Note: the PDK is modified. The flow below ran on ASAP7 with modified .lib files, in which the cells' delays, pin capacitances and power were randomly rescaled. The results are therefore not those of the original ASAP7. The other PDK files (.lef, .gds, wire RC) are unchanged.

**config.mk**
```make
export PLATFORM = asap7
export DESIGN_NAME = video_timing_gen
export DESIGN_NICKNAME = d
export VERILOG_FILES = /design/src/rtl/video_timing_gen.sv
export SDC_FILE = /design/constraint.sdc
export NUM_CORES = 1
export LEC_CHECK = 0
export ABC_CLOCK_PERIOD_IN_PS = 846
export BC_NLDM_LIB_FILES = /design/modified/asap7sc7p5t_AO_RVT_FF_nldm_211120.lib /design/modified/asap7sc7p5t_INVBUF_RVT_FF_nldm_220122.lib /design/modified/asap7sc7p5t_OA_RVT_FF_nldm_211120.lib /design/modified/asap7sc7p5t_SIMPLE_RVT_FF_nldm_211120.lib /design/modified/asap7sc7p5t_SEQ_RVT_FF_nldm_220123.lib
export BUFFER_PORTS_ARGS = -buffer_cell BUFx2_ASAP7_75t_R
export CAP_MARGIN = 40
export CORE_UTILIZATION = 50
export CORNER = BC
export CTS_CLUSTER_DIAMETER = 5
export DETAILED_ROUTE_END_ITERATION = 7
export PLACE_DENSITY = 0.82
export SETUP_SLACK_MARGIN = 10.0
export SLEW_MARGIN = 20
export SYNTH_ARGS = -nofsm -noshare
export SYNTH_HDL_FRONTEND = slang
export SYNTH_SLANG_ARGS = --single-unit
export TNS_END_PERCENT = 100
```
**constraint.sdc**
```tcl
# times in ps, capacitances in fF
create_clock -name clk_i -period 846 [get_ports clk_i]
set_input_delay 42.3 -clock clk_i [delete_from_list [all_inputs] [get_ports clk_i]]
set_output_delay 42.3 -clock clk_i [all_outputs]
set_load 5 [all_outputs]
```
**src/rtl/video_timing_gen.sv**
```systemverilog
// video_timing_gen : parametrised raster timing with double-buffered image-window request.
// Rev 1.0
`default_nettype none

module video_timing_gen #(
  parameter int H_ACTIVE = 640,
  parameter int H_FP     = 16,
  parameter int H_SYNC   = 96,
  parameter int H_BP     = 48,
  parameter int V_ACTIVE = 480,
  parameter int V_FP     = 10,
  parameter int V_SYNC   = 2,
  parameter int V_BP     = 33,
  parameter bit HS_POL   = 1'b0,
  parameter bit VS_POL   = 1'b0,
  parameter int CW       = 12,
  parameter int WIN_X0   = 0,
  parameter int WIN_Y0   = 0,
  parameter int WIN_W0   = 225,
  parameter int WIN_H0   = 225
) (
  input  logic          clk_i,
  input  logic          rst_i,
  input  logic          en_i,
  input  logic [CW-1:0] win_x_i,
  input  logic [CW-1:0] win_y_i,
  input  logic [CW-1:0] win_w_i,
  input  logic [CW-1:0] win_h_i,
  output logic          hs_o,
  output logic          vs_o,
  output logic          de_o,
  output logic [CW-1:0] x_o,
  output logic [CW-1:0] y_o,
  output logic          line_start_o,
  output logic          frame_start_o,
  output logic          win_req_o,
  output logic          win_first_o
);

  localparam int H_TOTAL = H_ACTIVE + H_FP + H_SYNC + H_BP;
  localparam int V_TOTAL = V_ACTIVE + V_FP + V_SYNC + V_BP;

  localparam logic [CW-1:0] H_LAST = CW'(H_TOTAL - 1);
  localparam logic [CW-1:0] V_LAST = CW'(V_TOTAL - 1);
  localparam logic [CW-1:0] H_ACT  = CW'(H_ACTIVE);
  localparam logic [CW-1:0] V_ACT  = CW'(V_ACTIVE);
  localparam logic [CW-1:0] HS_BEG = CW'(H_ACTIVE + H_FP);
  localparam logic [CW-1:0] HS_END = CW'(H_ACTIVE + H_FP + H_SYNC);
  localparam logic [CW-1:0] VS_BEG = CW'(V_ACTIVE + V_FP);
  localparam logic [CW-1:0] VS_END = CW'(V_ACTIVE + V_FP + V_SYNC);

  logic [CW-1:0] h_cnt_q, h_cnt_d;
  logic [CW-1:0] v_cnt_q, v_cnt_d;
  logic [CW-1:0] sx_q, sy_q, sw_q, sh_q;
  logic          seen_q, seen_d;

  logic h_last, v_last, origin, shadow_ld;
  logic de_d, hs_d, vs_d, win_hit, first_d, seen_eff;
  logic in_x, in_y;
  logic [CW:0] x_end, y_end;

  assign h_last    = (h_cnt_q == H_LAST);
  assign v_last    = (v_cnt_q == V_LAST);
  assign origin    = (h_cnt_q == '0) && (v_cnt_q == '0);
  assign shadow_ld = en_i && h_last && v_last;

  always_comb begin
    h_cnt_d = h_cnt_q;
    v_cnt_d = v_cnt_q;
    if (en_i) begin
      if (h_last) begin
        h_cnt_d = '0;
        v_cnt_d = v_last ? '0 : v_cnt_q + 1'b1;
      end else begin
        h_cnt_d = h_cnt_q + 1'b1;
      end
    end
  end

  assign de_d = (h_cnt_q < H_ACT) && (v_cnt_q < V_ACT);
  assign hs_d = ((h_cnt_q >= HS_BEG) && (h_cnt_q < HS_END)) ? HS_POL : ~HS_POL;
  assign vs_d = ((v_cnt_q >= VS_BEG) && (v_cnt_q < VS_END)) ? VS_POL : ~VS_POL;

  // Window bounds are evaluated one bit wider so x+w never wraps.
  assign x_end   = {1'b0, sx_q} + {1'b0, sw_q};
  assign y_end   = {1'b0, sy_q} + {1'b0, sh_q};
  assign in_x    = ({1'b0, h_cnt_q} >= {1'b0, sx_q}) && ({1'b0, h_cnt_q} < x_end);
  assign in_y    = ({1'b0, v_cnt_q} >= {1'b0, sy_q}) && ({1'b0, v_cnt_q} < y_end);
  assign win_hit = de_d && in_x && in_y;

  // The "already requested this frame" flag is discarded at pixel (0,0).
  assign seen_eff = seen_q && !origin;
  assign first_d  = win_hit && !seen_eff;
  assign seen_d   = en_i ? (seen_eff || win_hit) : seen_q;

  always_ff @(posedge clk_i or posedge rst_i) begin
    if (rst_i) begin
      h_cnt_q       <= '0;
      v_cnt_q       <= '0;
      sx_q          <= CW'(WIN_X0);
      sy_q          <= CW'(WIN_Y0);
      sw_q          <= CW'(WIN_W0);
      sh_q          <= CW'(WIN_H0);
      seen_q        <= 1'b0;
      hs_o          <= ~HS_POL;
      vs_o          <= ~VS_POL;
      de_o          <= 1'b0;
      x_o           <= '0;
      y_o           <= '0;
      line_start_o  <= 1'b0;
      frame_start_o <= 1'b0;
      win_req_o     <= 1'b0;
      win_first_o   <= 1'b0;
    end else begin
      h_cnt_q <= h_cnt_d;
      v_cnt_q <= v_cnt_d;
      seen_q  <= seen_d;
      if (shadow_ld) begin
        sx_q <= win_x_i;
        sy_q <= win_y_i;
        sw_q <= win_w_i;
        sh_q <= win_h_i;
      end
      if (en_i) begin
        hs_o          <= hs_d;
        vs_o          <= vs_d;
        de_o          <= de_d;
        x_o           <= de_d ? h_cnt_q : '0;
        y_o           <= de_d ? v_cnt_q : '0;
        line_start_o  <= de_d && (h_cnt_q == '0);
        frame_start_o <= origin;
        win_req_o     <= win_hit;
        win_first_o   <= first_d;
      end else begin
        hs_o          <= ~HS_POL;
        vs_o          <= ~VS_POL;
        de_o          <= 1'b0;
        x_o           <= '0;
        y_o           <= '0;
        line_start_o  <= 1'b0;
        frame_start_o <= 1'b0;
        win_req_o     <= 1'b0;
        win_first_o   <= 1'b0;
      end
    end
  end

endmodule

`default_nettype wire

```
**asap7_excerpts/config.mk**
```make
# Excerpt of asap7/config.mk
# The design's config.mk overrides what is set with ?=.
export DONT_USE_CELLS          = *x1p*_ASAP7* *xp*_ASAP7*
export DONT_USE_CELLS          += SDF* ICG*
export IO_PLACER_H             ?= M4
export IO_PLACER_V             ?= M5
export MIN_ROUTING_LAYER       ?= M2
export MIN_CLK_ROUTING_LAYER   ?= M4
export MAX_ROUTING_LAYER       ?= M7
```
**asap7_excerpts/tech.lef**
```lef
# Excerpt of asap7/lef/asap7_tech_1x_201209.lef
LAYER M1
  TYPE ROUTING ;
  DIRECTION VERTICAL ;
  PITCH 0.036 ;
  WIDTH 0.018 ;
END M1
LAYER M2
  TYPE ROUTING ;
  DIRECTION HORIZONTAL ;
  WIDTH 0.018 ;
  PITCH 0.045 0.036 ;
END M2
LAYER M3
  TYPE ROUTING ;
  DIRECTION VERTICAL ;
  PITCH 0.036 ;
  WIDTH 0.018 ;
END M3
LAYER M4
  TYPE ROUTING ;
  DIRECTION HORIZONTAL ;
  PITCH 0.048 ;
  WIDTH 0.024 ;
END M4
LAYER M5
  TYPE ROUTING ;
  DIRECTION VERTICAL ;
  PITCH 0.048 ;
  WIDTH 0.024 ;
END M5
LAYER M6
  TYPE ROUTING ;
  DIRECTION HORIZONTAL ;
  PITCH 0.064 ;
  WIDTH 0.032 ;
END M6
LAYER M7
  TYPE ROUTING ;
  DIRECTION VERTICAL ;
  PITCH 0.064 ;
  WIDTH 0.032 ;
  TYPE ROUTING ;
  DIRECTION VERTICAL ;
END M7
# Excerpt of asap7/lef/asap7sc7p5t_28_R_1x_220121a.lef
SITE asap7sc7p5t
  CLASS CORE ;
  SIZE 0.054 BY 0.270 ;
END asap7sc7p5t
```
**asap7_excerpts/setRC.tcl**
```tcl
# Excerpt of asap7/setRC.tcl
# kohm/um and fF/um, for estimates until the routed wires are extracted.
set_layer_rc -layer M2 -resistance 4.62311E-02 -capacitance 1.84542E-01
set_layer_rc -layer M3 -resistance 3.63251E-02 -capacitance 1.53955E-01
set_layer_rc -layer M4 -resistance 2.03083E-02 -capacitance 1.89434E-01
set_layer_rc -layer M5 -resistance 1.93005E-02 -capacitance 1.71593E-01
set_layer_rc -layer M6 -resistance 1.18619E-02 -capacitance 1.76146E-01
set_layer_rc -layer M7 -resistance 1.25311E-02 -capacitance 1.47030E-01
set_wire_rc -signal -resistance 3.23151E-02 -capacitance 1.73323E-01
set_wire_rc -clock -resistance 5.13971E-02 -capacitance 1.44549E-01
```
**asap7_excerpts/modified/cells.lib**
```liberty
/* modified .lib: these are not the original PDK's values */
/* An excerpt, not the whole library; the values are the modified ones that the flow read. It holds,
   for a selection of cell families, the type with the most instances after synthesis (run 1). It
   also covers part of the worst setup path after synthesis (run 1). Delay tables are given for some
   arcs of that path, cut to the rows and columns near its slews and loads. Of an arc's conditions,
   only those that set its delay on the path are kept. The other tables are samples, cut to their
   first index points. All files have the units and conditions of the first. Other cells, attributes
   and tables are omitted. */
/* /design/modified/asap7sc7p5t_AO_RVT_FF_nldm_211120.lib (modified) */
library (asap7sc7p5t_AO_RVT_FF_nldm_211120) {
  delay_model : table_lookup;
  capacitive_load_unit (1,ff);
  leakage_power_unit : "1pW";
  time_unit : "1ps";
  voltage_unit : "1V";
  nom_voltage : 0.77;
  lu_table_template (delay_template_7x7_x1) {
    variable_1 : input_net_transition;
    variable_2 : total_output_net_capacitance;
  }
  cell (AO21x1_ASAP7_75t_R) {
    area : 0.08748;
    leakage_power () {
      value : 48.3889;
    }
    pin (Y) {
      direction : output;
      function : "(A1 * A2) + (B)";
      max_capacitance : 46.08;
      timing () {
        related_pin : "A1";
        timing_sense : positive_unate;
        timing_type : combinational;
        cell_rise (delay_template_7x7_x1) {
          index_1 ("5, 10");
          index_2 ("0.72, 1.44");
          values ( \
            "12.1824, 14.4298", \
            "13.0499, 15.3009" \
          );
        }
      }
    }
    pin (A1) {
      direction : input;
      capacitance : 0.427806;
      rise_capacitance : 0.427806;
      fall_capacitance : 0.422002;
    }
    pin (A2) {
      direction : input;
      capacitance : 0.437579;
      rise_capacitance : 0.437579;
      fall_capacitance : 0.437461;
    }
    pin (B) {
      direction : input;
      capacitance : 0.437779;
      rise_capacitance : 0.432504;
      fall_capacitance : 0.437779;
    }
  }
}
/* /design/modified/asap7sc7p5t_INVBUF_RVT_FF_nldm_220122.lib (modified) */
library (asap7sc7p5t_INVBUF_RVT_FF_nldm_211120) {
  lu_table_template (delay_template_7x7_x1) {
    variable_1 : input_net_transition;
    variable_2 : total_output_net_capacitance;
  }
  cell (BUFx2_ASAP7_75t_R) {
    area : 0.0729;
    leakage_power () {
      value : 71.3225;
    }
    pin (Y) {
      direction : output;
      function : "A";
      max_capacitance : 92.16;
      timing () {
        related_pin : "A";
        timing_sense : positive_unate;
        timing_type : combinational;
        cell_rise (delay_template_7x7_x1) {
          index_1 ("5, 10, 20");
          index_2 ("1.44, 2.88");
          values ( \
            "13.7313, 16.206", \
            "15.3813, 17.8496", \
            "18.3052, 20.7582" \
          );
        }
      }
    }
    pin (A) {
      direction : input;
      capacitance : 0.536649;
      rise_capacitance : 0.536649;
      fall_capacitance : 0.536337;
    }
  }
  cell (INVx1_ASAP7_75t_R) {
    area : 0.04374;
    leakage_power () {
      value : 28.0499;
    }
    pin (Y) {
      direction : output;
      function : "!A";
      max_capacitance : 46.08;
      timing () {
        related_pin : "A";
        timing_sense : negative_unate;
        timing_type : combinational;
        cell_rise (delay_template_7x7_x1) {
          index_1 ("5, 10, 20");
          index_2 ("0.72, 1.44, 2.88");
          values ( \
            "4.83918, 6.67921, 10.2823", \
            "6.21629, 8.24607, 11.8329", \
            "8.16516, 10.8613, 15.1098" \
          );
        }
      }
    }
    pin (A) {
      direction : input;
      capacitance : 0.629019;
      rise_capacitance : 0.628984;
      fall_capacitance : 0.629019;
    }
  }
}
/* /design/modified/asap7sc7p5t_OA_RVT_FF_nldm_211120.lib (modified) */
library (asap7sc7p5t_OA_RVT_FF_nldm_211120) {
  lu_table_template (delay_template_7x7_x1) {
    variable_1 : input_net_transition;
    variable_2 : total_output_net_capacitance;
  }
  power_lut_template (power_template_7x7_x1) {
    variable_1 : input_transition_time;
    variable_2 : total_output_net_capacitance;
  }
  cell (OA21x2_ASAP7_75t_R) {
    area : 0.10206;
    leakage_power () {
      value : 105.37;
    }
    pin (Y) {
      direction : output;
      function : "(A1 * B) + (A2 * B)";
      max_capacitance : 92.16;
      timing () {
        related_pin : "B";
        timing_sense : positive_unate;
        timing_type : combinational;
        when : "(A1 * !A2)";
        cell_rise (delay_template_7x7_x1) {
          index_1 ("10, 20, 40, 80");
          index_2 ("1.44, 2.88");
          values ( \
            "20.3951, 23.4287", \
            "22.5286, 25.558", \
            "25.8385, 28.9469", \
            "30.6022, 33.7732" \
          );
        }
      }
      internal_power () {
        related_pin : "B";
        when : "(!A1 * A2)";
        rise_power (power_template_7x7_x1) {
          index_1 ("5, 10, 20");
          index_2 ("1.44, 2.88");
          values ( \
            "0.344916, 0.360878", \
            "0.335544, 0.350446", \
            "0.327988, 0.338653" \
          );
        }
      }
    }
    pin (A1) {
      direction : input;
      capacitance : 0.550338;
      rise_capacitance : 0.543007;
      fall_capacitance : 0.550338;
    }
    pin (A2) {
      direction : input;
      capacitance : 0.577156;
      rise_capacitance : 0.577156;
      fall_capacitance : 0.577095;
    }
    pin (B) {
      direction : input;
      capacitance : 0.566326;
      rise_capacitance : 0.566326;
      fall_capacitance : 0.560034;
    }
  }
}
/* /design/modified/asap7sc7p5t_SIMPLE_RVT_FF_nldm_211120.lib (modified) */
library (asap7sc7p5t_SIMPLE_RVT_FF_nldm_250407) {
  lu_table_template (delay_template_7x7) {
    variable_1 : input_net_transition;
    variable_2 : total_output_net_capacitance;
  }
  power_lut_template (power_template_7x7) {
    variable_1 : input_transition_time;
    variable_2 : total_output_net_capacitance;
  }
  cell (AND3x1_ASAP7_75t_R) {
    area : 0.08748;
    cell_leakage_power : 52.8755;
    leakage_power () {
      value : 52.8755;
    }
    pin (Y) {
      direction : output;
      function : "(A * B * C)";
      max_capacitance : 46.08;
      timing () {
        related_pin : "B";
        timing_sense : positive_unate;
        timing_type : combinational;
        cell_rise (delay_template_7x7) {
          index_1 ("5, 10");
          index_2 ("0.72, 1.44, 2.88");
          values ( \
            "29.0164, 33.5222, 41.2188", \
            "30.6532, 35.146, 42.8502" \
          );
        }
      }
    }
    pin (A) {
      direction : input;
      capacitance : 0.437726;
      rise_capacitance : 0.437123;
      fall_capacitance : 0.437726;
    }
    pin (B) {
      direction : input;
      capacitance : 0.410339;
      rise_capacitance : 0.410339;
      fall_capacitance : 0.402855;
    }
    pin (C) {
      direction : input;
      capacitance : 0.432429;
      rise_capacitance : 0.432429;
      fall_capacitance : 0.42443;
    }
  }
  cell (FAx1_ASAP7_75t_R) {
    area : 0.20412;
    pin (CON) {
      direction : output;
      function : "(!A * !B) + (!A * !CI) + (!B * !CI)";
      max_capacitance : 46.08;
      timing () {
        related_pin : "CI";
        timing_sense : negative_unate;
        timing_type : combinational;
        when : "(!A * B)";
        cell_rise (delay_template_7x7) {
          index_1 ("10, 20, 40");
          index_2 ("0.72, 1.44, 2.88");
          values ( \
            "18.6253, 23.5094, 33.0414", \
            "22.4774, 27.3396, 36.8815", \
            "28.797, 34.7095, 44.8189" \
          );
        }
      }
    }
    pin (SN) {
      direction : output;
      function : "(A * B * !CI) + (A * !B * CI) + (!A * B * CI) + (!A * !B * !CI)";
      max_capacitance : 46.08;
    }
    pin (A) {
      direction : input;
      capacitance : 1.45073;
      rise_capacitance : 1.45073;
      fall_capacitance : 1.44939;
    }
    pin (B) {
      direction : input;
      capacitance : 1.59181;
      rise_capacitance : 1.58948;
      fall_capacitance : 1.59181;
    }
    pin (CI) {
      direction : input;
      capacitance : 1.17242;
      rise_capacitance : 1.17082;
      fall_capacitance : 1.17242;
    }
  }
  cell (MAJx2_ASAP7_75t_R) {
    area : 0.13122;
    cell_leakage_power : 103.259;
    leakage_power () {
      value : 103.259;
    }
    pin (Y) {
      direction : output;
      function : "(A * B) + (A * C) + (B * C)";
      max_capacitance : 92.16;
    }
    pin (A) {
      direction : input;
      capacitance : 0.468663;
      rise_capacitance : 0.468663;
      fall_capacitance : 0.468446;
    }
    pin (B) {
      direction : input;
      capacitance : 0.887997;
      rise_capacitance : 0.880151;
      fall_capacitance : 0.887997;
    }
    pin (C) {
      direction : input;
      capacitance : 0.764713;
      rise_capacitance : 0.762902;
      fall_capacitance : 0.764713;
    }
  }
  cell (NAND2x1_ASAP7_75t_R) {
    area : 0.08748;
    cell_leakage_power : 46.0044;
    leakage_power () {
      value : 46.0044;
    }
    pin (Y) {
      direction : output;
      function : "(!A) + (!B)";
      max_capacitance : 46.08;
      timing () {
        related_pin : "A";
        timing_sense : negative_unate;
        timing_type : combinational;
        cell_rise (delay_template_7x7) {
          index_1 ("5, 10, 20");
          index_2 ("0.72, 1.44");
          values ( \
            "13.0283, 16.3921", \
            "15.7819, 19.1658", \
            "20.6544, 24.6807" \
          );
        }
      }
    }
    pin (A) {
      direction : input;
      capacitance : 1.10056;
      rise_capacitance : 1.10056;
      fall_capacitance : 1.06622;
    }
    pin (B) {
      direction : input;
      capacitance : 1.10216;
      rise_capacitance : 1.10052;
      fall_capacitance : 1.10216;
    }
  }
  cell (NOR2x1_ASAP7_75t_R) {
    area : 0.08748;
    cell_leakage_power : 46.3316;
    leakage_power () {
      value : 46.3316;
    }
    pin (Y) {
      direction : output;
      function : "(!A * !B)";
      max_capacitance : 46.08;
      timing () {
        related_pin : "A";
        timing_sense : negative_unate;
        timing_type : combinational;
        cell_fall (delay_template_7x7) {
          index_1 ("20, 40, 80");
          index_2 ("0.72, 1.44, 2.88");
          values ( \
            "16.6912, 20.2318, 26.17", \
            "21.4855, 26.1449, 33.8622", \
            "27.9959, 33.9819, 44.1708" \
          );
        }
      }
    }
    pin (A) {
      direction : input;
      capacitance : 1.05676;
      rise_capacitance : 1.02117;
      fall_capacitance : 1.05676;
    }
    pin (B) {
      direction : input;
      capacitance : 1.07106;
      rise_capacitance : 1.07106;
      fall_capacitance : 1.06916;
    }
  }
  cell (OR2x2_ASAP7_75t_R) {
    area : 0.08748;
    cell_leakage_power : 66.2154;
    leakage_power () {
      value : 66.2154;
    }
    pin (Y) {
      direction : output;
      function : "(A) + (B)";
      max_capacitance : 92.16;
      timing () {
        related_pin : "A";
        timing_sense : positive_unate;
        timing_type : combinational;
        cell_rise (delay_template_7x7) {
          index_1 ("5, 10, 20");
          index_2 ("1.44, 2.88");
          values ( \
            "19.9972, 23.2946", \
            "22.1822, 25.471", \
            "26.3003, 29.589" \
          );
        }
      }
    }
    pin (A) {
      direction : input;
      capacitance : 0.516707;
      rise_capacitance : 0.50536;
      fall_capacitance : 0.516707;
    }
    pin (B) {
      direction : input;
      capacitance : 0.514838;
      rise_capacitance : 0.514838;
      fall_capacitance : 0.514324;
    }
  }
  cell (TIEHIx1_ASAP7_75t_R) {
    area : 0.04374;
    cell_leakage_power : 0.536205;
    leakage_power () {
      value : 0.536205;
    }
    pin (H) {
      direction : output;
      function : "1";
    }
  }
  cell (XNOR2x2_ASAP7_75t_R) {
    area : 0.16038;
    cell_leakage_power : 152.821;
    leakage_power () {
      value : 152.821;
    }
    pin (Y) {
      direction : output;
      function : "(A * B) + (!A * !B)";
      max_capacitance : 92.16;
      timing () {
        related_pin : "B";
        timing_sense : negative_unate;
        timing_type : combinational;
        when : "!A";
        cell_fall (delay_template_7x7) {
          index_1 ("10, 20");
          index_2 ("1.44, 2.88");
          values ( \
            "32.7153, 36.0041", \
            "35.1414, 38.4319" \
          );
        }
      }
      internal_power () {
        related_pin : "B";
        rise_power (power_template_7x7) {
          index_1 ("5, 10, 20");
          index_2 ("1.44, 2.88");
          values ( \
            "1.66564, 1.69192", \
            "1.64973, 1.67444", \
            "1.64008, 1.66529" \
          );
        }
      }
    }
    pin (A) {
      direction : input;
      capacitance : 0.790035;
      rise_capacitance : 0.785356;
      fall_capacitance : 0.790035;
    }
    pin (B) {
      direction : input;
      capacitance : 0.740468;
      rise_capacitance : 0.740468;
      fall_capacitance : 0.670298;
    }
  }
}
/* /design/modified/asap7sc7p5t_SEQ_RVT_FF_nldm_220123.lib (modified) */
library (asap7sc7p5t_SEQ_RVT_FF_nldm_220123) {
  lu_table_template (delay_template_7x7) {
    variable_1 : input_net_transition;
    variable_2 : total_output_net_capacitance;
  }
  power_lut_template (passive_power_template_7x1) {
    variable_1 : input_transition_time;
  }
  cell (DFFASRHQNx1_ASAP7_75t_R) {
    area : 0.37908;
    leakage_power () {
      value : 173.511;
    }
    pin (QN) {
      direction : output;
      function : "IQN";
      max_capacitance : 46.08;
      timing () {
        related_pin : "CLK";
        timing_sense : non_unate;
        timing_type : rising_edge;
        cell_rise (delay_template_7x7) {
          index_1 ("5, 10");
          index_2 ("2.88, 5.76");
          values ( \
            "52.3251, 63.2612", \
            "54.0517, 64.9856" \
          );
        }
      }
    }
    pin (CLK) {
      direction : input;
      capacitance : 0.422648;
      rise_capacitance : 0.422648;
      fall_capacitance : 0.422485;
      internal_power () {
        when : "(!D * !RESETN * !SETN * !QN)";
        rise_power (passive_power_template_7x1) {
          index_1 ("5, 10");
          values ( \
            "0.62217, 0.613168" \
          );
        }
      }
    }
    pin (D) {
      direction : input;
      capacitance : 0.52368;
      rise_capacitance : 0.52368;
      fall_capacitance : 0.521229;
    }
    pin (RESETN) {
      direction : input;
      capacitance : 0.674444;
      rise_capacitance : 0.674444;
      fall_capacitance : 0.672255;
    }
    pin (SETN) {
      direction : input;
      capacitance : 0.978146;
      rise_capacitance : 0.976172;
      fall_capacitance : 0.978146;
    }
    ff (IQN,IQNN) {
      clear : "!SETN";
      clocked_on : "CLK";
      next_state : "!D";
      preset : "!RESETN";
    }
  }
}
```
(results with the modified .lib)
Use of the excerpt's cells after synthesis (run 1)
{"cell": "DFFASRHQNx1", "n": 99, "area_um2": 37.529}
{"cell": "OA21x2", "n": 65, "area_um2": 6.634}
{"cell": "INVx1", "n": 62, "area_um2": 2.712}
{"cell": "NAND2x1", "n": 61, "area_um2": 5.336}
{"cell": "BUFx2", "n": 51, "area_um2": 3.718}
{"cell": "XNOR2x2", "n": 50, "area_um2": 8.019}
{"cell": "AND3x1", "n": 31, "area_um2": 2.712}
{"cell": "OR2x2", "n": 31, "area_um2": 2.712}
{"cell": "MAJx2", "n": 26, "area_um2": 3.412}
{"cell": "AO21x1", "n": 17, "area_um2": 1.487}
{"cell": "NOR2x1", "n": 6, "area_um2": 0.525}
{"cell": "FAx1", "n": 2, "area_um2": 0.408}
{"cell": "TIEHIx1", "n": 1, "area_um2": 0.044}
{"cell": "other types (26)", "n": 138, "area_um2": 17.350}
{"cell": "total", "n": 640, "area_um2": 92.598}

Cell delays on the worst setup path before layout (run 1)
No wires, ideal clock.
{"block": "synth_launch", "kind": "register to register", "launch_clock_arrival_ps": 0.0}
{"cell": "DFFASRHQNx1", "pins": "CLK to QN", "edge_in_out": "rise to rise", "input_slew_ps": 0.0, "load_cap_fF": 3.99, "cell_delay_ps": 54.8}
{"cell": "NOR2x1", "pins": "A to Y", "edge_in_out": "rise to fall", "input_slew_ps": 38.2, "load_cap_fF": 1.17, "cell_delay_ps": 23.9}
{"cell": "FAx1", "pins": "CI to CON", "edge_in_out": "fall to rise", "input_slew_ps": 26.2, "load_cap_fF": 1.50, "cell_delay_ps": 30.0}
{"cell": "MAJx2", "pins": "C to Y", "edge_in_out": "rise to rise", "input_slew_ps": 44.6, "load_cap_fF": 0.76, "cell_delay_ps": 27.9}
{"cell": "MAJx2", "pins": "C to Y", "edge_in_out": "rise to rise", "input_slew_ps": 9.9, "load_cap_fF": 3.10, "cell_delay_ps": 26.4}
{"cell": "OA21x2", "pins": "A1 to Y", "edge_in_out": "rise to rise", "input_slew_ps": 18.2, "load_cap_fF": 0.41, "cell_delay_ps": 21.1}
{"cell": "AND3x1", "pins": "B to Y", "edge_in_out": "rise to rise", "input_slew_ps": 7.0, "load_cap_fF": 0.74, "cell_delay_ps": 29.8}
{"cell": "XNOR2x2", "pins": "B to Y", "edge_in_out": "rise to fall", "input_slew_ps": 16.1, "load_cap_fF": 0.85, "cell_delay_ps": 32.8}
{"cell": "OA211x2", "pins": "A2 to Y", "edge_in_out": "fall to fall", "input_slew_ps": 9.0, "load_cap_fF": 0.39, "cell_delay_ps": 25.3}
{"cell": "OA211x2", "pins": "C to Y", "edge_in_out": "fall to fall", "input_slew_ps": 10.2, "load_cap_fF": 1.09, "cell_delay_ps": 33.4}
{"cell": "OAI21x1", "pins": "A1 to Y", "edge_in_out": "fall to rise", "input_slew_ps": 12.3, "load_cap_fF": 0.69, "cell_delay_ps": 11.5}
{"cell": "AND5x2", "pins": "E to Y", "edge_in_out": "rise to rise", "input_slew_ps": 13.7, "load_cap_fF": 1.52, "cell_delay_ps": 52.7}
{"cell": "OA21x2", "pins": "B to Y", "edge_in_out": "rise to rise", "input_slew_ps": 21.6, "load_cap_fF": 0.52, "cell_delay_ps": 20.9}
{"block": "synth_capture", "t_arrival_ps": 390.7, "required_ps": 829.3, "slack_ps": 438.7}

(results with the modified .lib)
==> results.md, run 1 <==
* Status: complete, no violations
* Pin count of the biggest net entering global routing at 54
* Wl on M2 at approximately 660 um
* # H-tree levels at 3
* Die Wd at 15.6 um
* Worst skew pair latency at 51 ps
* Worst reg2reg startpoint: h_cnt_q[0]
* Main synth FF type: DFFASRHQNx1
* Crit path from: h_cnt_q[0]
* Post-Syn Area per Cell at 0.145 sq um
* Post-CTS Setup Inserts at 0
* Startpoint Class: register
* Achievable frequency at approximately 2 GHz
* RePlAce Congestion at about 0.54
* Cell row count at 50
* Post-layout nets at between 800 and 900
* Max_cap viols at 0
* Layout fillers at slightly below 1,000
* Count of state elements after synthesis at 99
* R2R setup slack at ~360 ps
* Global router's overall resource usage at between 7 and 8%
* R2r worst-path depth at 8
* # hold bufs at CTS at 0
* Area growth syn-to-layout at 12.1%
* Number of global-route vias before repair at 5,333
* Final Max Slew Viols at 0
* TritonRoute pass-1 iters at 4
* Finished Layout Cells at slightly below 900
* Most frequent cells in the layout: DFFASRHQNx1, TIEHIx1, BUFx2, OA21x2
* Core Box Area at roughly 180 sq um
* CP most frequent cell: OR3x1
* Drt drc at 0
* WP depth at 8
* CP top delay family: simple AND/OR/NAND/NOR gates
* Crit path to: sw_q[0]
* Remaining Overflow, GRT at 0
* Setup-failing EPs final at 0
* Slew headroom at 53.1%
* Multi-input gate area at 48.4 sq um
* Share of post-route cells with drive strength above 1 at about two fifths
* FF+latch area at around 38 sq um
* Initial Util at between 50% and 60%
* Leak pwr at around 48 nW
* Hold Path Class: primary input to register
* Cell Chain, Critical Path: OR3x1 > OR3x1 > OR2x2 > OR3x1 > OR2x4 > BUFx3 > NAND2x1 > OA21x2
* Bufs and invs on worst path at 1
* Global-route wire length before repair at about 2500 um
* Register area share after synthesis at just over 40%
* CP arrival at 526 ps
* DRT iter0 DRCs at ~190
* Library cells used by synthesis at 39
* M3 wire len at approximately 710 um
* Total Wirelength at ~1600 um
* YS warnings at 1
* Synthesized netlist cell count at 640
* R2r endpoint: sw_q[0]
* Die area at about 240 sq um
* Worst slew pin tran at 150 ps
* TritonCTS Buffers at 9
* PD cells at about 6100 nW/um^2
* RSZ-0062 raised after global routing: no
* Biggest cell delay along the critical path at between 60 and 70 ps
* WP data required at just under 900 ps
* Post-DRT Antenna Nets at 0
* Post-CTS sizing at 0
* Register clock-pin slew on the reported worst setup and hold paths at 20 ps
* CTS max path bufs at 2
* Vias per std cell at 6.86
* Ports at about 80
* WS Path Type: register to register
* Placed Cells at approximately 870
* Setup TNS at 0 ps
* Ant diodes at 0
* IO buf count at 76
* Ys async rst share at 100%
* Post-synthesis cell area at 92.6 sq um
* M4 routed WL at roughly 140 um
* Via Count at 6,053
* Worst Skew at roughly 3.0 ps
* Max Fanout on Critical Path at slightly above 50
* CTS tree: built
* # clock sinks at 99
* Max VDD drop at 2090 uV
* Hold Slack at about 4.2 ps
* Slowest CP cell: OR2x4
* Total design power at 629 uW
* Hpwl dp at 1200 um
* Final min period at roughly 490 ps
* Fin. Hold Viols at 0
* Root buf cell: BUFx4
* Chip height at between 15 and 20 um
* Endpoint type of the worst setup path: register
* Wire per inst at between 1.5 and 2 um
* Crit share post-route at between 50% and 60%
-- flip-flops by register name, summed over array words and instances, names as in the netlist, 9 cells and up --
signal / flops
x_o: 10
sy_q: 12
sw_q: 12
h_cnt_q: 12
v_cnt_q: 12
sx_q: 12
sh_q: 12
y_o: 9
-- final cells by class --
cell class,instances,area share (%)
tie,104,4.38
inverter,62,2.63
multi-input combinational,424,46.6
sequential,99,36.1
tap,100,2.81
clock buffer,15,1.91
timing repair buffer,78,5.50
-- synthesized netlist by cell type, drive strengths merged (8+ instances only) --
cell type / n / area share [%]
AND2: 18 / 1.7
AND3: 31 / 2.9
AND4: 8 / 0.88
AO21: 17 / 1.6
BUF: 53 / 4.2
DFFASRHQN: 99 / 41
INV: 62 / 2.9
MAJ: 26 / 3.7
NAND2: 61 / 5.8
OA21: 65 / 7.2
OA211: 13 / 1.6
OAI21: 12 / 1.5
OR2: 31 / 2.9
OR3: 17 / 1.6
OR4: 9 / 0.99
XNOR2: 54 / 9.4
XOR2: 10 / 1.7
-- layer usage --
metal / share of wire [%] / global-route usage [%]
M7: 0 / 0
M6: 0 / 0
M5: 3.2 / 2.59
M4: 9.0 / 2.27
M3: 45 / 13.9
M2: 42 / 20.3
-- report_power, final --
part | internal (mW) | total (mW) | switching, mW
combinational | 0.123 | 0.183 | 0.0594
sequential | 0.293 | 0.316 | 0.0232
clock | 0.0820 | 0.130 | 0.0485
-- worst min path at each step --
stage / startpoint / cells after the start / end / slack (ps)
after CTS: win_y_i[5] / 2 / sy_q[5] / 3
final: win_y_i[2] / 2 / sy_q[2] / 4
after floorplan: win_x_i[5] / 1 / sx_q[5] / 49
after detailed placement: seen_q / 2 / seen_q / 52
after global routing: win_y_i[5] / 2 / sy_q[5] / 0.7
after global placement: seen_q / 2 / seen_q / 51
-- logic make-up after synthesis --
kind of cell | count (synthesis) | synth area share (%)
DFF | 99 | 40.5
AOI/OAI and AO/OA | 140 | 17.9
other | 2 | 0.0945
xor gates and xnor gates | 64 | 11.1
buffers and inverters | 115 | 7.13
and+or+nand+nor | 192 | 19.0
adders and majority gates | 28 | 4.13
-- stage by stage --
stage	instance area, sq um	util [%]	worst slack [ps]
finish	104	56.7	356
CTS	104	56.7	373
detailed placement	102	55.7	374
floorplan	97.1	-	439
global route	104	56.7	350
global placement	102	55.7	382
(Power assumes the default switching activity.)
==> run 2, diff against run 1 <==
--- a/config.mk
+++ b/config.mk
@@ -5,7 +5,7 @@
 export SDC_FILE = /design/constraint.sdc
 export NUM_CORES = 1
 export LEC_CHECK = 0
-export ABC_CLOCK_PERIOD_IN_PS = 846
+export ABC_CLOCK_PERIOD_IN_PS = 460
 export BC_NLDM_LIB_FILES = /design/modified/asap7sc7p5t_AO_RVT_FF_nldm_211120.lib /design/modified/asap7sc7p5t_INVBUF_RVT_FF_nldm_220122.lib /design/modified/asap7sc7p5t_OA_RVT_FF_nldm_211120.lib /design/modified/asap7sc7p5t_SIMPLE_RVT_FF_nldm_211120.lib /design/modified/asap7sc7p5t_SEQ_RVT_FF_nldm_220123.lib
 export BUFFER_PORTS_ARGS = -buffer_cell BUFx2_ASAP7_75t_R
 export CAP_MARGIN = 40
==> constraint.sdc (replaced) <==
# times in ps, capacitances in fF
create_clock -name clk_i -period 460 [get_ports clk_i]
set_input_delay 23 -clock clk_i [delete_from_list [all_inputs] [get_ports clk_i]]
set_output_delay 23 -clock clk_i [all_outputs]
set_load 5 [all_outputs]
(results with the modified .lib)
==> run 2 against run 1 <==
Against the previous run: die area unchanged; count of clock-buffer cells in the layout unchanged; sequential share of layout area down 2.5 points; total power up 83%; routed wire length up 7.4%; hold slack better by 3.0 ps; sequential cell count unchanged; cell count up 12%; sequential power up 84%; setup slack worse by 320 ps; first-iteration DRC count down 24%; via count up 5.9%; critical endpoint is now win_first_o.
==> results.md, run 2 (same netlist as run 1, synthesis figures left out) <==
* Setup-failing EPs final at 0 (unchanged)
* Post-CTS Setup Inserts at 0 (unchanged)
* RSZ-0062 raised after global routing: no
* R2R setup slack at 33 ps (-323 ps)
* Startpoint Class: register
* Hpwl dp at 1220 um (+1.9%)
* Die area at 244 sq um (unchanged)
* Achievable frequency at 2.34 GHz (+15%)
* Endpoint type of the worst setup path: register
* Area growth syn-to-layout at 20.6%
* TritonCTS Buffers at 9 (unchanged)
* Via Count at 6,409 (+5.9%)
* Total Wirelength at 1670 um (+7.4%)
* Initial Util at 50.6% (unchanged)
* Total design power at 1.15 mW (+83%)
* Final setup margin at 32.6 ps (-323 ps)
* DRT iter0 DRCs at 147 (-24%)
* Worst reg2reg startpoint: sx_q[0]
* Slew headroom at 61.5% (+8.4 points)
* WP data required at 497 ps (-385 ps)
* # H-tree levels at 3 (unchanged)
* Global-route wire length before repair at 2760 um (+8.5%)
* Ports at 82 (unchanged)
* Fin. Hold Viols at 0 (unchanged)
* CTS max path bufs at 2 (unchanged)
* Die Wd at 15.6 um (unchanged)
* Remaining Overflow, GRT at 0 (unchanged)
* Post-DRT Antenna Nets at 0 (unchanged)
* Status: complete, no violations
* Place WS at 38.4 ps (-336 ps)
* Core Box Area at 183 sq um (unchanged)
* Chip height at 15.6 um (unchanged)
* Most common cell after layout, fill and taps aside: BUFx2
* Ant diodes at 0 (unchanged)
* Share of post-route cells with drive strength above 1 at 48.8% (+6.9 points)
* Leak pwr at 52.4 nW (+8.6%)
* Worst Skew at 3.61 ps (+0.602 ps)
* Setup TNS at 0 ps (unchanged)
* Max_cap viols at 0 (unchanged)
* R2r worst-path depth at 11 (+3)
* Register clock-pin slew on the reported worst setup and hold paths at 20 ps (about the same)
* Most frequent cells in the layout: BUFx2, DFFASRHQNx1, TIEHIx1, OA21x2
* Post-layout nets at 936 (+13%)
* Worst skew pair latency at 52 ps (about the same)
* Vias per std cell at 6.49 (-5.5%)
* Hold Path Class: primary input to async pin
* Post-DP Area at 102 sq um (+0.54%)
* PD cells at 10,300 nW/um^2 (+71%)
* Max VDD drop at 3370 uV (+62%)
* IO buf count at 76 (unchanged)
* CTS tree: built
* # clock sinks at 99 (unchanged)
* Global router's overall resource usage at 8.49% (+0.61 points)
* Wire per inst at 1.69 um (-4.1%)
* Finished Layout Cells at 988 (+12%)
* Root buf cell: BUFx4
* Final Max Slew Viols at 0 (unchanged)
* CP arrival at 464 ps (-62 ps)
* TritonRoute pass-1 iters at 4 (unchanged)
* RePlAce Congestion at 0.537 (-1.2%)
* Crit share post-route at 92.9% (+35 points)
* Placed Cells at 872 (+0.58%)
* Cell row count at 50 (unchanged)
* R2r endpoint: win_first_o
* WS Path Type: register to register
* Finished Cell Area at 112 sq um (+7.6%)
* Max Fanout on Critical Path at 5 (-90%)
* Final min period at 427 ps (-62.6 ps)
* Worst slew pin tran at 123 ps (-26.9 ps)
* Pin count of the biggest net entering global routing at 63 (+17%)
* Number of global-route vias before repair at 5,951 (+12%)
* Drt drc at 0 (unchanged)
* Layout fillers at 945 (-4.7%)
[run 2: routing by layer]
metal	up-vias	global-route usage [%]	wire length, um	share of wire (%)
M7	-	0	0	0
M6	0	0	0	0
M5	0	1.89	40	2.4
M4	46	2.43	160	9.6
M3	351	16.5	793	48
M2	3489	20.8	672	40
M1	2523	-	-	-
[run 2: where the power goes]
part | leakage, nW | internal (mW) | switching, mW
sequential | 10.6 | 0.537 | 0.0430
clock | 1.09 | 0.119 | 0.0905
combinational | 40.7 | 0.249 | 0.115
[run 2: repair_timing]
action	CTS	global route
hold buffers	97	2
gates resized for setup	0	0
endpoints found under the hold margin	49	25
[run 2: worst max-delay path, stage by stage (launching register included)]
cell	delay, ps
DFFASRHQNx1	63
NOR2x1	25
FAx1	75
OR3x1	38
AO32x1	23
MAJx2	26
AO22x1	20
OA221x2	27
OA211x2	28
OAI21x1	12
AND5x2	54
OA21x2	21
[run 2: worst max-delay path by stage]
stage | startpoint | end | slack, ps | cells after the start
floorplan | sx_q[0] | win_first_o | 53 | 12
global placement | sx_q[0] | win_first_o | 43 | 12
detailed placement | sx_q[0] | win_first_o | 38 | 11
CTS | sx_q[0] | win_first_o | 35 | 11
global route | sx_q[0] | win_first_o | 22 | 11
finish | sx_q[0] | win_first_o | 33 | 11
[run 2: per-stage QoR]
stage                     util [%]  hold WS [ps]
after floorplan                  -          29.3
after global placement        56.0          41.6
after detailed placement      56.0          41.8
after CTS                     60.8          2.80
after global routing          61.0          7.47
final                         61.0          7.16
[run 2: area by class of cell]
type	count	area [sq um]	area share (%)
Inverter	62	2.73	2.44
Tap cell	100	2.92	2.61
Tie cell	104	4.55	4.07
Timing Repair Buffer	183	13.8	12.4
Multi-Input combinational cell	424	48.4	43.3
Clock buffer	15	1.66	1.49
Sequential cell	99	37.5	33.6
Clock inverter	1	0.0729	0.0653
==> run 3, diff against run 2 <==
--- a/config.mk
+++ b/config.mk
@@ -5,14 +5,16 @@
 export SDC_FILE = /design/constraint.sdc
 export NUM_CORES = 1
 export LEC_CHECK = 0
-export ABC_CLOCK_PERIOD_IN_PS = 460
+export ABC_CLOCK_PERIOD_IN_PS = 550
 export BC_NLDM_LIB_FILES = /design/modified/asap7sc7p5t_AO_RVT_FF_nldm_211120.lib /design/modified/asap7sc7p5t_INVBUF_RVT_FF_nldm_220122.lib /design/modified/asap7sc7p5t_OA_RVT_FF_nldm_211120.lib /design/modified/asap7sc7p5t_SIMPLE_RVT_FF_nldm_211120.lib /design/modified/asap7sc7p5t_SEQ_RVT_FF_nldm_220123.lib
 export BUFFER_PORTS_ARGS = -buffer_cell BUFx2_ASAP7_75t_R
 export CAP_MARGIN = 40
+export CORE_MARGIN = 1.5
 export CORE_UTILIZATION = 50
 export CORNER = BC
 export CTS_CLUSTER_DIAMETER = 5
 export DETAILED_ROUTE_END_ITERATION = 7
+export GPL_TIMING_DRIVEN = 1
 export PLACE_DENSITY = 0.82
 export SETUP_SLACK_MARGIN = 10.0
 export SLEW_MARGIN = 20
==> constraint.sdc (replaced) <==
# times in ps, capacitances in fF
create_clock -name clk_i -period 550 [get_ports clk_i]
set_input_delay 27.5 -clock clk_i [delete_from_list [all_inputs] [get_ports clk_i]]
set_output_delay 27.5 -clock clk_i [all_outputs]
set_load 5 [all_outputs]
(results with the modified .lib)
==> run 3 against run 2 <==
Against the previous run: critical path depth shrank 2; routed wire length grew 0.60%; sequential power shrank 16%; via count grew 1.5%; sequential share of layout area shrank 0.12 points; cell area grew 0.37%; register-to-register slack gained 87 ps; count of clock-buffer cells in the layout shrank 2; setup slack gained 87 ps; combinational power shrank 17%; non-clock buffer count shrank 9; core utilization grew 1.5 points; critical endpoint is now v_cnt_q[11]; largest cell class unchanged; largest power group unchanged; highest routed layer unchanged.
==> results.md, run 3 (same netlist as run 1, synthesis figures left out) <==
* Post-CTS Setup Inserts at 0 (unchanged)
* Post-CTS sizing at 0 (unchanged)
* Worst Skew at 3.77 ps (+0.161 ps)
* Placed Cells at 867 (-0.57%)
* Final Max Slew Viols at 0 (unchanged)
* Total Wirelength at 1680 um (+0.60%)
* M3 wire len at 771 um (-2.8%)
* Most common cell after layout, fill and taps aside: BUFx2
* Initial Util at 51.6% (+1.0 points)
* Max VDD drop at 2920 uV (-14%)
* Final setup margin at 120 ps (+87.4 ps)
* Remaining Overflow, GRT at 0 (unchanged)
* Number of global-route vias before repair at 5,658 (-4.9%)
* Wl on M2 at 694 um (+3.3%)
* Register clock-pin slew on the reported worst setup and hold paths at 22 ps (+2 ps)
* WP data required at 587 ps (+90 ps)
* Ports at 82 (unchanged)
* Wire per inst at 1.72 um (+1.7%)
* Worst skew pair latency at 52 ps (about the same)
* CTS max path bufs at 2 (unchanged)
* Hold Slack at 2.48 ps (-4.69 ps)
* Total design power at 1.05 mW (-9.1%)
* TritonCTS Buffers at 9 (unchanged)
* Place WS at 127 ps (+88.5 ps)
* Cell row count at 49 (-2.0%)
* CP most frequent cell: OR3x1
* CP arrival at 467 ps (+3 ps)
* Bufs and invs on worst path at 0 (unchanged)
* Share of post-route cells with drive strength above 1 at 48.2% (-0.52 points)
* RSZ-0062 raised after global routing: no
* Cell Chain, Critical Path: OR3x1 > OR3x1 > OR2x2 > OR3x1 > OR4x1 > OR3x1 > OR3x1 > NOR2x1 > XNOR2x2
* Max_cap viols at 0 (unchanged)
* Fin util at 62.5% (+1.5 points)
* Vias per std cell at 6.66 (+2.6%)
* IO buf count at 76 (unchanged)
* Core Box Area at 179 sq um (-2.0%)
* Most frequent cells in the layout: BUFx2, DFFASRHQNx1, TIEHIx1, OA21x2
* Leak pwr at 53.3 nW (+1.8%)
* Die Wd at 16.6 um (+6.4%)
* # clock sinks at 99 (unchanged)
* Global router's overall resource usage at 7.14% (-1.3 points)
* Post-layout nets at 927 (-0.96%)
* WS Path Type: register to register
* # H-tree levels at 3 (unchanged)
* Hold Path Class: primary input to register
* Drt drc at 0 (unchanged)
* Die area at 276 sq um (+13%)
* Finished Cell Area at 112 sq um (+0.37%)
* Max Fanout on Critical Path at 9 (+4)
* Finished Layout Cells at 977 (-1.1%)
* Hpwl dp at 1230 um (+0.31%)
* Chip height at 16.6 um (+6.4%)
* Startpoint Class: register
* Biggest cell delay along the critical path at 61 ps (-14 ps)
* DRT iter0 DRCs at 137 (-6.8%)
* PD cells at 9360 nW/um^2 (-9.5%)
* Worst slew pin tran at 149 ps (+25.8 ps)
* Crit share post-route at 78.2% (-15 points)
* Fin. Hold Viols at 0 (unchanged)
* Setup TNS at 0 ps (unchanged)
* CP top delay family: simple AND/OR/NAND/NOR gates
* RePlAce Congestion at 0.528 (-1.6%)
* Post-DP Area at 102 sq um (-0.14%)
* Final min period at 430 ps (+2.56 ps)
* Setup-failing EPs final at 0 (unchanged)
* Pin count of the biggest net entering global routing at 65 (+3.2%)
* Slowest CP cell: DFFASRHQNx1
* TritonRoute pass-1 iters at 4 (unchanged)
* Via Count at 6,505 (+1.5%)
* Ant diodes at 0 (unchanged)
* Root buf cell: BUFx4
* Area growth syn-to-layout at 21.0%
* Slew headroom at 53.4% (-8.1 points)
* CTS tree: built
* Global-route wire length before repair at 2660 um (-3.5%)
* Achievable frequency at 2.33 GHz (-0.59%)
* Endpoint type of the worst setup path: register
* M4 routed WL at 161 um (+0.63%)
* Status: complete, no violations
* # hold bufs at CTS at 78 (-20%)
* Post-DRT Antenna Nets at 0 (unchanged)
run 3: report_power, final:
part | leakage, nW | switching (mW) | total (mW) | internal [mW]
registers | 10.6 | 0.0357 | 0.485 | 0.449
clock network | 2.04 | 0.0858 | 0.263 | 0.177
logic | 40.7 | 0.0942 | 0.301 | 0.206
run 3: area by class of cell:
class	count	area [sq um]
well taps	98	2.86
tie cells	104	4.55
fillers	908	67.2
flip-flops and latches	99	37.5
multi-input cells	424	48.4
inverters	62	2.73
clock buffers	13	2.46
clock inverters	3	0.262
repair buffers	174	13.3
run 3: final timing paths:
kind	from	endpoint	slack [ps]	cells past startpoint
max	h_cnt_q[0]	v_cnt_q[11]	120	9
min	win_h_i[8]	sh_q[8]	2	3
max reg2reg	h_cnt_q[0]	v_cnt_q[11]	120	9
min reg2reg	seen_q	seen_q	51	2
max in group asynchronous	rst_i	sw_q[0]	415	6
min in group asynchronous	rst_i	y_o[8]	8	4
run 3: metal layers:
| layer | global-route usage, % | share of wire, % |
|---|---|---|
| M7 | 0 | 0 |
| M6 | 0 | 0 |
| M5 | 2.46 | 3.0 |
| M4 | 1.68 | 9.6 |
| M3 | 13.0 | 46 |
| M2 | 18.0 | 41 |
run 3: worst reg2reg max path, stage by stage, from the launching register on:
cell	delay [ps]
DFFASRHQNx1	61
OR3x1	45
OR3x1	37
OR2x2	33
OR3x1	51
OR4x1	54
OR3x1	47
OR3x1	43
NOR2x1	16
XNOR2x2	29
